[config.mk]
export PLATFORM = asap7
export DESIGN_NAME = cp0_timer_intc
export DESIGN_NICKNAME = d
export VERILOG_FILES = /design/src/rtl/cp0_timer_intc.sv
export SDC_FILE = /design/constraint.sdc
export NUM_CORES = 1
export LEC_CHECK = 0
export BUFFER_PORTS_ARGS = -buffer_cell BUFx4_ASAP7_75t_R
export CAP_MARGIN = 40
export CORE_ASPECT_RATIO = 0.6
export CORE_MARGIN = 1.5
export CORE_UTILIZATION = 26
export CORNER = BC
export DETAILED_ROUTE_END_ITERATION = 8
export GPL_TIMING_DRIVEN = 1
export PLACE_DENSITY = 0.52
export SETUP_SLACK_MARGIN = 15.0
export SYNTH_ARGS = -nofsm -noshare
export SYNTH_HDL_FRONTEND = slang
export SYNTH_SLANG_ARGS = --single-unit
[constraint.sdc]
# times in ps, capacitances in fF
create_clock -name clk -period 510 [get_ports clk]
set_clock_uncertainty 5 [all_clocks]
set_input_delay 25.5 -clock clk [delete_from_list [all_inputs] [get_ports clk]]
set_output_delay 25.5 -clock clk [all_outputs]
set_load 1 [all_outputs]
[src/rtl/cp0_timer_intc.sv]
// CP0 timer and interrupt-pending unit: prescaled Count, N Compare channels with
// sticky match flags, and a masked pending vector feeding a priority-encoded request.
module cp0_timer_intc #(
   parameter int CNT_W    = 32,
   parameter int PRESCALE = 2,
   parameter int N_TIMERS = 2,
   parameter int N_HWINT  = 6,
   parameter int N_SWINT  = 2
) (
   input  logic                clk,
   input  logic                reset,
   input  logic [N_HWINT-1:0]  ext_int,
   input  logic                wen,
   input  logic [7:0]          addr,
   input  logic [31:0]         wdata,
   output logic [31:0]         rdata,
   input  logic                ex_valid,
   input  logic                ex_eret,
   output logic                int_req,
   output logic [3:0]          int_id,
   output logic [N_TIMERS-1:0] timer_hit
);

   localparam int P     = N_SWINT + N_HWINT + N_TIMERS;
   localparam int HW_LO = N_SWINT;
   localparam int TM_LO = N_SWINT + N_HWINT;
   localparam int PS_W  = (PRESCALE > 1) ? $clog2(PRESCALE) : 1;

   logic [PS_W-1:0]     ps_cnt;
   logic                tick;
   logic [CNT_W-1:0]    count;
   logic [CNT_W-1:0]    compare [N_TIMERS];
   logic [N_HWINT-1:0]  sync_p0;
   logic [N_HWINT-1:0]  sync_p1;
   logic [P-1:0]        pend;
   logic [P-1:0]        im;
   logic                ie;
   logic                exl;
   logic [P-1:0]        masked;

   logic                count_wr;
   logic                ctrl_wr;
   logic                pend_wr;
   logic [N_TIMERS-1:0] cmp_wr;

   assign count_wr = wen && (addr == 8'h00);
   assign ctrl_wr  = wen && (addr == 8'h01);
   assign pend_wr  = wen && (addr == 8'h02);

   always_comb begin
      cmp_wr = '0;
      for (int i = 0; i < N_TIMERS; i++) begin
         cmp_wr[i] = wen && (addr == (8'h10 + 8'(i)));
      end
   end

   assign tick = (ps_cnt == PS_W'(PRESCALE - 1));

   // Prescaler and Count; a COUNT write also restarts the prescale phase
   always_ff @(posedge clk) begin
      if (reset) begin
         ps_cnt <= '0;
         count  <= '0;
      end else if (count_wr) begin
         ps_cnt <= '0;
         count  <= wdata[CNT_W-1:0];
      end else begin
         ps_cnt <= tick ? '0 : ps_cnt + 1'b1;
         if (tick) begin
            count <= count + 1'b1;
         end
      end
   end

   always_ff @(posedge clk) begin
      if (reset) begin
         for (int i = 0; i < N_TIMERS; i++) begin
            compare[i] <= '1;
         end
      end else begin
         for (int i = 0; i < N_TIMERS; i++) begin
            if (cmp_wr[i]) begin
               compare[i] <= wdata[CNT_W-1:0];
            end
         end
      end
   end

   // Two-flop synchroniser for the asynchronous hardware lines
   always_ff @(posedge clk) begin
      if (reset) begin
         sync_p0 <= '0;
         sync_p1 <= '0;
      end else begin
         sync_p0 <= ext_int;
         sync_p1 <= sync_p0;
      end
   end

   // Pending vector: sw written by software, hw level-copied, timer sticky until
   // its Compare is rewritten (the rewrite wins over a same-cycle match)
   always_ff @(posedge clk) begin
      if (reset) begin
         pend <= '0;
      end else begin
         for (int s = 0; s < N_SWINT; s++) begin
            if (pend_wr) begin
               pend[s] <= wdata[s];
            end
         end
         for (int h = 0; h < N_HWINT; h++) begin
            pend[HW_LO + h] <= sync_p1[h];
         end
         for (int t = 0; t < N_TIMERS; t++) begin
            if (cmp_wr[t]) begin
               pend[TM_LO + t] <= 1'b0;
            end else if (count == compare[t]) begin
               pend[TM_LO + t] <= 1'b1;
            end
         end
      end
   end

   // Exception entry/return owns EXL over a same-cycle CTRL write
   always_ff @(posedge clk) begin
      if (reset) begin
         im  <= '0;
         ie  <= 1'b0;
         exl <= 1'b0;
      end else begin
         if (ctrl_wr) begin
            im <= wdata[P+1:2];
            ie <= wdata[0];
         end
         if (ex_valid) begin
            exl <= !ex_eret;
         end else if (ctrl_wr) begin
            exl <= wdata[1];
         end
      end
   end

   assign masked    = pend & im;
   assign int_req   = (|masked) && ie && !exl;
   assign timer_hit = pend[TM_LO +: N_TIMERS];

   always_comb begin
      int_id = 4'd0;
      for (int i = P - 1; i >= 0; i--) begin
         if (masked[i]) begin
            int_id = 4'(i);
         end
      end
   end

   always_comb begin
      rdata = '0;
      case (addr)
         8'h00: rdata[CNT_W-1:0] = count;
         8'h01: rdata[P+1:0]     = {im, exl, ie};
         8'h02: rdata[P-1:0]     = pend;
         default: begin
            for (int i = 0; i < N_TIMERS; i++) begin
               if (addr == (8'h10 + 8'(i))) begin
                  rdata[CNT_W-1:0] = compare[i];
               end
            end
         end
      endcase
   end

endmodule

==> results of run 1 <==
metrics by stage:
| step | setup WS, ps | util (%) |
|---|---|---|
| after floorplan | 280 | - |
| after global placement | 196 | 28.7 |
| after detailed placement | 196 | 28.8 |
| after CTS | 240 | 31.8 |
| after global routing | 230 | 31.8 |
| final | 235 | 31.8 |
worst min path at each step:
stage	to	cells after the start
6_report	im[1]$_SDFFE_PP0P_	3
3_5_place_dp	sync_p1[0]$_SDFF_PP0_	1
4_1_cts	sync_p0[1]$_SDFF_PP0_	4
5_1_grt	sync_p0[1]$_SDFF_PP0_	4
2_1_floorplan	sync_p0[0]$_SDFF_PP0_	1
3_3_place_gp	sync_p1[0]$_SDFF_PP0_	1
routing by layer:
metal	vias to the layer above	GRT usage [%]
M3	507	11.6
M5	2	1.50
M6	0	0
M4	97	2.46
M2	4653	18.6
M1	3131	-
M7	-	0
tightest hold or removal path, cell delays in order:
cell and delay, ps:
BUFx2 11, BUFx4 19, OA211x2 22
cells by family after synthesis:
family                    share of synthesized area [%]
AOI/OAI and AO/OA                                  23.6
xor gates and xnor gates                           10.0
buffers and inverters                              9.76
DFF                                                35.5
and+or+nand+nor                                    21.1
power groups by stage:
stage | sequential (mW) | clock, mW | combinational (mW)
global route | 0.398 | 0.606 | 0.0631
detailed placement | 0.409 | 0 | 0.0500
CTS | 0.399 | 0.591 | 0.0607
global placement | 0.409 | 0 | 0.0483
floorplan | 0.406 | 0 | 0.0289
finish | 0.399 | 0.588 | 0.0602
sequential cells by signal (all words and copies together) (netlist names):
name / flops
compare: 64
count: 32
im: 10
pend: 10
sync_p0: 6
sync_p1: 6
exl: 1
ie: 1
ps_cnt: 1
layout make-up:
cell class                 count  area [um^2]
inverter                     118         5.16
clock buffer                  30         7.44
tap                          143         4.17
fill                        1875          276
multi-input combinational    529         58.9
sequential                   131         38.2
timing repair buffer         158         14.5
cell usage in the layout (no fill, tap or decap), types with 6 or more instances in the layout:
| cell | synthesis | routed |
|---|---|---|
| DFFHQNx1 | 131 | 131 |
| INVx1 | 118 | 118 |
| BUFx4 | 0 | 89 |
| OR3x1 | 82 | 82 |
| OA21x2 | 80 | 80 |
| BUFx2 | 62 | 67 |
| XOR2x2 | 63 | 63 |
| OA211x2 | 34 | 34 |
| OR4x1 | 28 | 28 |
| AND2x2 | 28 | 28 |
| OA22x2 | 26 | 26 |
| NAND2x1 | 26 | 26 |
| AND3x1 | 26 | 26 |
| OR2x2 | 23 | 23 |
| OA222x2 | 22 | 22 |
| NOR2x1 | 20 | 20 |
| AO21x1 | 20 | 20 |
| BUFx16f | 0 | 16 |
| OAI21x1 | 13 | 13 |
| OR5x1 | 7 | 7 |
| AOI21x1 | 6 | 6 |
| BUFx12 | 0 | 6 |
Yosys cell counts:
| library cell | instances | area (um^2) |
|---|---|---|
| DFFHQNx1 | 131 | 38.2 |
| INVx1 | 118 | 5.16 |
| OR3x1 | 82 | 7.17 |
| OA21x2 | 80 | 8.16 |
| XOR2x2 | 63 | 10.1 |
| BUFx2 | 62 | 4.52 |
| OA211x2 | 34 | 3.97 |
| AND2x2 | 28 | 2.45 |
| OR4x1 | 28 | 2.86 |
| AND3x1 | 26 | 2.27 |
| NAND2x1 | 26 | 2.27 |
| OA22x2 | 26 | 3.79 |
| OR2x2 | 23 | 2.01 |
| OA222x2 | 22 | 3.85 |
| AO21x1 | 20 | 1.75 |
| NOR2x1 | 20 | 1.75 |
| OAI21x1 | 13 | 1.52 |
| OR5x1 | 7 | 0.816 |
| AOI21x1 | 6 | 0.700 |
| AO221x1 | 4 | 0.583 |
| BUFx6f | 4 | 0.583 |
| OAI22x1 | 4 | 0.583 |
| AO22x1 | 3 | 0.394 |
| OR4x2 | 3 | 0.350 |
| XNOR2x2 | 3 | 0.481 |
| BUFx4f | 2 | 0.233 |
| OR3x2 | 2 | 0.204 |
| OR3x4 | 2 | 0.262 |
| AND4x1 | 1 | 0.102 |
| AO32x1 | 1 | 0.117 |
| NAND3x1 | 1 | 0.160 |
| XNOR2x1 | 1 | 0.175 |
repair_timing:
action,in CTS,in global routing
hold endpoints to repair,121,0
hold buffers,63,0
setup endpoints to repair,0,0
==> flow_summary.toml, run 1 <==
[drt]
num_vias = 8390
dr.pass1.iters = 4
wl_per_cell_um = 2.85
m3WireLength_um = 1280
via_per_inst = 7.57
drt_iter0_markers = 201
drc_errors = 0
highest_layer = "M6"
ant_nets = 0
wl_um = 3160
m4_length_um = 269
wl_m2_um = 1530

[yosys]
synthCells = 846
synth_area_um2 = 108
ys_seq_elements = 131
seq_area_frac_synth_pct = 35.5
yosysUniqueCellTypes = 32
synth.avg_cell_area_um2 = 0.127
synth_nets = 897
ys_warn_count = 1

[critical_path]
crit_type = "flip-flop to flip-flop"
crit_path_top_delay_cell = "DFFHQNx1"
cp.arrival_ps = 319
reg2reg_from = "count[3]$_SDFFE_PP0P_"
path_depth = 7
cp-startpoint = "count[3]$_SDFFE_PP0P_"
regToRegSetupSlack_ps = 235
path_common_cell = "OR3x2"
start_kind = "flip-flop"
end_kind = "flip-flop"
r2r_cells = 7
worstSetupEndpoint = "count[29]$_SDFFE_PP0P_"
crit_chain = "OR4x1 > OR3x2 > OR3x2 > OR3x1 > AO221x1 > AOI21x1 > BUFx2"
required_ps = 554
worstReg2RegEnd = "count[29]$_SDFFE_PP0P_"
path_max_fanout = 14
cp_num_buf_inv = 1
path_delay_family = "simple AND/OR/NAND/NOR gates"
slowest_delay_ps = 59

[finish]
final_layout_size_suffix_gt1_share_pct = 49.1
design_area_um2 = 128
area_delta_synth_final_pct = 19.3
layout.nets = 1006
final_cells = 1109
antenna_cells = 0

[timing]
slew_headroom_pct = 46.9
fin_hold_ws_ps = 3.11
setup_viol_count_final = 0
post-route-min-period_ps = 275
fmax_mhz = 3640
rsz0062_at_grt = "no"
maxSlewViolCount = 0
tightest_slew_ps = 170
fin_crit_sh_pct = 53.9
timing.setup.tns_ps = 0
finalHoldViolCount = 0

[pwr]
report.power.total_mw = 1.05
p_switching_mw = 0.216
power_frac_seq_pct = 38.1
leakage_nw = 92.5
netSwitchingFraction_pct = 20.7
ir_drop_v = 0.00347
internal_power_mw = 0.830
p_per_area_nw_per_um2 = 8160
p_clk_share_pct = 56.2
power.share.combinational_pct = 5.8

[grt]
gr-total-overflow = 0
grt_max_degree = 39
grt_usage_pct = 6.96
grt_pass1_vias = 7239
grt_first_pass_wirelength_um = 4570

[run]
drv_cap = 0

[cts]
clockBufferDepth = 2
clock_sinks = 131
cts_buffers = 17
clk_pin_slew_ps = 9
clk_latency_ps = 60
cts_tree = "done"
cts_max_level = 4
cts-root-buf = "BUFx8"
cts_setup_buffers = 0
cts_resized = 0

[floorplan]
core_um2 = 404
dieArea_um2 = 549
die-width_um = 29.3
start_util_pct = 26.6
ios = 90
dieHeight_um = 18.8
rows = 57

[place]
io_buffers = 89
gp_routability_congestion = 0.565
dp_hpwl_um = 2270
place_area_um2 = 116
dp_cells = 1016

[run_status]
status = "finished, final reports clean"

[min_path]
hp-class = "input pin to flip-flop"
hold_start = "wdata[3]"
Power figures use the tool's default switching activity.
==> inputs of run 2 (changes only) <==
- PLACE_DENSITY: 0.52 -> 0.53
- clock period: 510 -> 226 ps (I/O delays scaled with it)
==> run 2 against run 1 <==
Against the previous run:
- worst setup slack worse by 240 ps
- clock power up 120%
- sequential power up 120%
- the run now ends with negative setup slack unresolved
- core utilization up 2.8 points
- combinational power rose to 2.8 times the previous value
- flip-flop and latch count unchanged
- final cell count up 11%
- hold slack worse by 0.46 ps
- first-iteration DRC count down 10%
==> flow_summary.toml, run 2 (synthesis gave the netlist of run 1 again) <==
[place]
dp_worst_setup_slack_ps = 0.115
io_buffers = 89
place_area_um2 = 121
dp_cells = 1071
gp_routability_congestion = 0.592
dp_hpwl_um = 2490

[cts]
clock_sinks = 131
cts_buffers = 17
clockBufferDepth = 2
cts_max_level = 4
cts-root-buf = "BUFx8"
cts_tree = "done"
clk_latency_ps = 61
clk_pin_slew_ps = 10

[finish]
largest_register_ffs = 64
area_delta_synth_final_pct = 29.7
antenna_cells = 0
design_area_um2 = 140
largest_register = "compare"
final_cell_mix = "DFFHQNx1 (125), INVx1 (116), BUFx2 (110)"
layout.nets = 1130
reg.largest.list = "compare x64, count x32"
final_common_cell = "DFFHQNx1"
final_layout_size_suffix_gt1_share_pct = 55.8
final_cells = 1232

[timing]
setup_viol_count_final = 2
rsz0062_at_grt = "yes"
slew_headroom_pct = 71.2
finalHoldViolCount = 0
fin_hold_ws_ps = 2.65
fmax_mhz = 4390
setup_ws_ps = -1.72
fin_crit_sh_pct = 101
post-route-min-period_ps = 228
timing.setup.tns_ps = -2.30
maxSlewViolCount = 0
tightest_slew_ps = 92.0

[drt]
m3WireLength_um = 1360
wl_m2_um = 1610
wl_per_cell_um = 2.75
num_vias = 9106
ant_nets = 0
dr.pass1.iters = 4
m4_length_um = 338
drt_iter0_markers = 180
wl_um = 3390
drc_errors = 0
via_per_inst = 7.39

[grt]
grt_first_pass_wirelength_um = 4820
gr-total-overflow = 0
grt_usage_pct = 7.36
grt_pass1_vias = 7622
grt_max_degree = 48

[pwr]
leakage_nw = 109
p_per_area_nw_per_um2 = 16900
ir_drop_v = 0.00746

[critical_path]
worstSetupEndpoint = "int_id[0]"
crit_chain = "OR2x2 > OA22x2 > OA22x2 > OAI22x1 > AO21x1 > AND2x2 > BUFx6f"
start_kind = "flip-flop"
cp-startpoint = "pend[9]$_SDFFE_PP0P_"
cp.arrival_ps = 211
path_delay_family = "compound AO/OA/AOI/OAI gates"
end_kind = "output pin"
worstReg2RegEnd = "count[14]$_SDFFE_PP0P_"
regToRegSetupSlack_ps = 2
path_max_fanout = 2
reg2reg_from = "count[2]$_SDFFE_PP0P_"
crit_path_top_delay_cell = "DFFHQNx1"
cp_num_buf_inv = 1
crit_type = "flip-flop to output pin"
path_depth = 7
r2r_cells = 6
slowest_delay_ps = 40
path_common_cell = "OA22x2"
required_ps = 210

[run]
drv_cap = 0

[floorplan]
ios = 90
dieArea_um2 = 549
die-width_um = 29.3
rows = 57
dieHeight_um = 18.8
start_util_pct = 26.6
core_um2 = 404

[run_status]
status = "finished with violations"
violations = "negative setup slack"

[min_path]
hp-class = "input pin to flip-flop"
## run 2: worst min-delay path by stage
stage                     from                      to  slack [ps]  cells past startpoint
global route         wdata[11]  count[11]$_SDFFE_PP0P_         0.9                      4
global placement         reset  count[29]$_SDFFE_PP0P_          25                      2
floorplan           ext_int[0]   sync_p0[0]$_SDFF_PP0_           8                      1
finish               wdata[11]  count[11]$_SDFFE_PP0P_           3                      4
CTS                  wdata[11]      im[9]$_SDFFE_PP0P_        0.01                      4
detailed placement       reset  count[26]$_SDFFE_PP0P_          25                      2
## run 2: power breakdown
part | internal (mW) | total, mW | switching, mW | leakage [nW]
combinational | 0.0935 | 0.171 | 0.0772 | 82.4
sequential | 0.886 | 0.892 | 0.00618 | 19.2
clock | 0.877 | 1.29 | 0.414 | 7.00
## run 2: final cells by class
| cell class | count | area (um^2) |
|---|---|---|
| clock buffer | 28 | 7.09 |
| timing repair buffer | 281 | 25.5 |
| multi-input combinational | 530 | 59.3 |
| inverter | 118 | 5.19 |
| sequential | 131 | 38.3 |
| tap | 143 | 4.17 |
| clock inverter | 1 | 0.0729 |
| fill | 1910 | 264 |
## run 2: what timing repair did
action | CTS | global route
endpoints found under the hold margin | 128 | 0
endpoints found under the setup margin | 32 | 53
pin swaps | 54 | 37
setup buffers | 14 | 9
gates resized for setup | 22 | 13
cloned | 1 | 0
hold buffers | 108 | 0
## run 2: through the flow
stage	power, mW	util, %
floorplan	0.980	-
global placement	1.04	30.0
detailed placement	1.04	30.0
CTS	2.36	34.2
global route	2.40	34.5
finish	2.35	34.5
## run 2: routing by layer
metal	global-route usage, %	vias to the layer above	part of all wire, %
M7	0	-	0
M3	12.0	571	40
M5	1.74	0	2.4
M1	-	3380	-
M6	0	0	0
M4	2.40	87	10
M2	20.0	5068	47
## run 2: tightest hold or removal path, delay by kind of cell
kind | cells | cell delay [ps]
AOI/OAI and AO/OA | 1 | 22
buffers and inverters | 3 | 43
==> inputs of run 3 (changes only) <==
- ABC_AREA: not set -> 1
- BUFFER_PORTS_ARGS: -buffer_cell BUFx4_ASAP7_75t_R -> -buffer_cell BUFx2_ASAP7_75t_R
==> run 3 against run 2 <==
Against the previous run:
- the flow now finishes without violations
- first-iteration DRC count increased by 6.1%
- via count increased by 6.9%
- sequential share of layout area decreased by 2.7 points
- global-route usage decreased by 0.66 points
- core utilization increased by 0.18 points
- combinational power increased by 47%
- flip-flop and latch count unchanged
- wire length decreased by 1.7%
- maximum frequency increased by 3.5%
- sequential power increased by 2%
- clock power increased by 16%
- critical path type unchanged
==> flow_summary.toml, run 3 <==
[grt]
grt_first_pass_wirelength_um = 4960
grt_usage_pct = 6.70
gr-total-overflow = 0
grt_pass1_vias = 8900
grt_max_degree = 57

[finish]
largest_register = "compare"
final_layout_size_suffix_gt1_share_pct = 43.7
final_cell_mix = "BUFx2 (277), INVx1 (131), DFFHQNx1 (119)"
final_cells = 1447
final_common_cell = "BUFx2"
layout.nets = 1334
antenna_cells = 0
largest_register_ffs = 64
area_delta_synth_final_pct = 30.3
reg.largest.list = "compare x64, count x32"

[pwr]
leakage_nw = 109
ir_drop_v = 0.00795
p_per_area_nw_per_um2 = 17100

[critical_path]
start_kind = "flip-flop"
path_max_fanout = 2
cp.arrival_ps = 204
worstReg2RegEnd = "count[30]$_SDFFE_PP0P_"
end_kind = "output pin"
required_ps = 210
cp-startpoint = "im[3]$_SDFFE_PP0P_"
reg2reg_from = "count[0]$_SDFFE_PP0P_"
crit_type = "flip-flop to output pin"
r2r_cells = 9
regToRegSetupSlack_ps = 23

[cts]
clk_latency_ps = 61
cts_tree = "done"
cts_buffers = 17
clock_sinks = 131
clockBufferDepth = 2
cts_max_level = 4
clk_pin_slew_ps = 12
cts-root-buf = "BUFx8"

[floorplan]
start_util_pct = 26.7
ios = 90
dieArea_um2 = 600
rows = 60
core_um2 = 447
die-width_um = 30.6
dieHeight_um = 19.6

[timing]
fin_crit_sh_pct = 97.3
finalHoldViolCount = 0
slew_headroom_pct = 54.7
timing.setup.tns_ps = 0
post-route-min-period_ps = 220
rsz0062_at_grt = "yes"
maxSlewViolCount = 0
setup_viol_count_final = 0
fmax_mhz = 4550
tightest_slew_ps = 145

[drt]
drc_errors = 0
dr.pass1.iters = 4
drt_iter0_markers = 191
wl_per_cell_um = 2.30
wl_um = 3340
via_per_inst = 6.73
ant_nets = 0
num_vias = 9738

[yosys]
ys_warn_count = 1
yosysUniqueCellTypes = 35
synth.avg_cell_area_um2 = 0.123
synth_nets = 1020
yosys-top-cells-count = "INVx1 (138), DFFHQNx1 (131), NOR2x1 (115), AO21x1 (101), XNOR2x2 (63)"
synth_top_flop_cell = "DFFHQNx1"
synth_area_leaders = "DFFHQNx1 (32%), XNOR2x2 (8.5%), NOR2x1 (8.4%)"
synth_top_area_share_pct = 32.1
yosysTopAreaCell = "DFFHQNx1"
yosysMostFrequentCell = "INVx1"
synth_area_um2 = 119
seq_area_frac_synth_pct = 32.1
ys_seq_elements = 131
synthCells = 969
synthArstFlopShare_pct = 0

[place]
dp_hpwl_um = 2370
io_buffers = 89
dp_cells = 1193
gp_routability_congestion = 0.558

[run_status]
status = "finished, final reports clean"

[min_path]
hold_depth = 6
hold_end = "count[18]$_SDFFE_PP0P_"
hold_start = "wdata[18]"
hp-class = "input pin to flip-flop"

[run]
drv_cap = 0
[run 3: cell count changes after synthesis, sizes merged, moves of 30 or more]
cell,change
AO21,+81
AO22,+30
AOI21,+56
NAND2,+41
NOR2,+100
OA21,-64
OR3,-85
XNOR2,+59
XOR2,-55
[run 3: metal layers]
layer  routed length (um)  global-route usage (%)  vias to the layer above
M7                      0                       0                        -
M6                      0                       0                        0
M5                    100                    1.58                        0
M4                    267                    1.79                       99
M3                   1430                    11.8                      474
M2                   1540                    17.7                     5364
M1                      -                       -                     3801
[run 3: logic make-up (layout without fill, tap and decap cells)]
| logic type | count (synthesis) | in the layout | share of synthesized area (%) |
|---|---|---|---|
| simple gates | 299 | 299 | 24.4 |
| flops | 131 | 131 | 32.1 |
| compound gates | 272 | 272 | 25.0 |
| xor+xnor | 71 | 71 | 9.55 |
| buf+inv | 196 | 523 | 9.00 |
[run 3: how the worst max path moves through the flow]
stage | cells past startpoint | slack, ps | end
final | 8 | 6 | int_req
after global routing | 8 | -0.7 | int_req
after CTS | 8 | 4 | int_req
after detailed placement | 8 | 17 | count[23]$_SDFFE_PP0P_
after global placement | 8 | 20 | count[23]$_SDFFE_PP0P_
after floorplan | 8 | 15 | count[23]$_SDFFE_PP0P_
[run 3: layout make-up]
cell class | instances | area (um^2)
clock buffers | 24 | 7.60
clock inverters | 8 | 1.02
fillers | 2174 | 292
inverters | 140 | 6.31
multi-input cells | 642 | 70.3
flip-flops and latches | 131 | 38.4
well taps | 151 | 4.40
repair buffers | 351 | 27.2
[run 3: power breakdown]
part / total [mW] / internal (mW) / switching, mW / leakage, nW
clock: 1.49 / 1.00 / 0.487 / 8.35
sequential: 0.911 / 0.895 / 0.0159 / 20.1
combinational: 0.252 / 0.128 / 0.124 / 80.7
total: 2.65 / 2.02 / 0.626 / 109
[run 3: timing repair]
action,CTS,global route
setup endpoints to repair,9,20
hold endpoints to repair,116,0
resized for setup,14,10
hold buffers,191,0
setup buffers,14,17
pin swaps,6,5
[run 3: worst max-delay path, cell delays in order (launching register included)]
cell and delay (ps):
DFFHQNx1 42, INVx2 9, NAND2x1 12, OA21x2 20
INVx2 5, NOR2x1 9, NAND2x1 9, OA211x2 23
BUFx3 13
[run 3: stage by stage]
| step | instance area [um^2] | util (%) | setup slack, ps | hold slack [ps] | total power [mW] |
|---|---|---|---|---|---|
| 6_report | 155 | 34.7 | 6.04 | 0.662 | 2.65 |
| 4_1_cts | 154 | 34.4 | 4.05 | 0.354 | 2.66 |
| 3_5_place_dp | 130 | 29.0 | 16.5 | 20.2 | 1.13 |
| 2_1_floorplan | 119 | - | 15.4 | 8.45 | 1.08 |
| 5_1_grt | 155 | 34.7 | -0.663 | 0.314 | 2.70 |
| 3_3_place_gp | 130 | 29.0 | 19.8 | 20.1 | 1.13 |
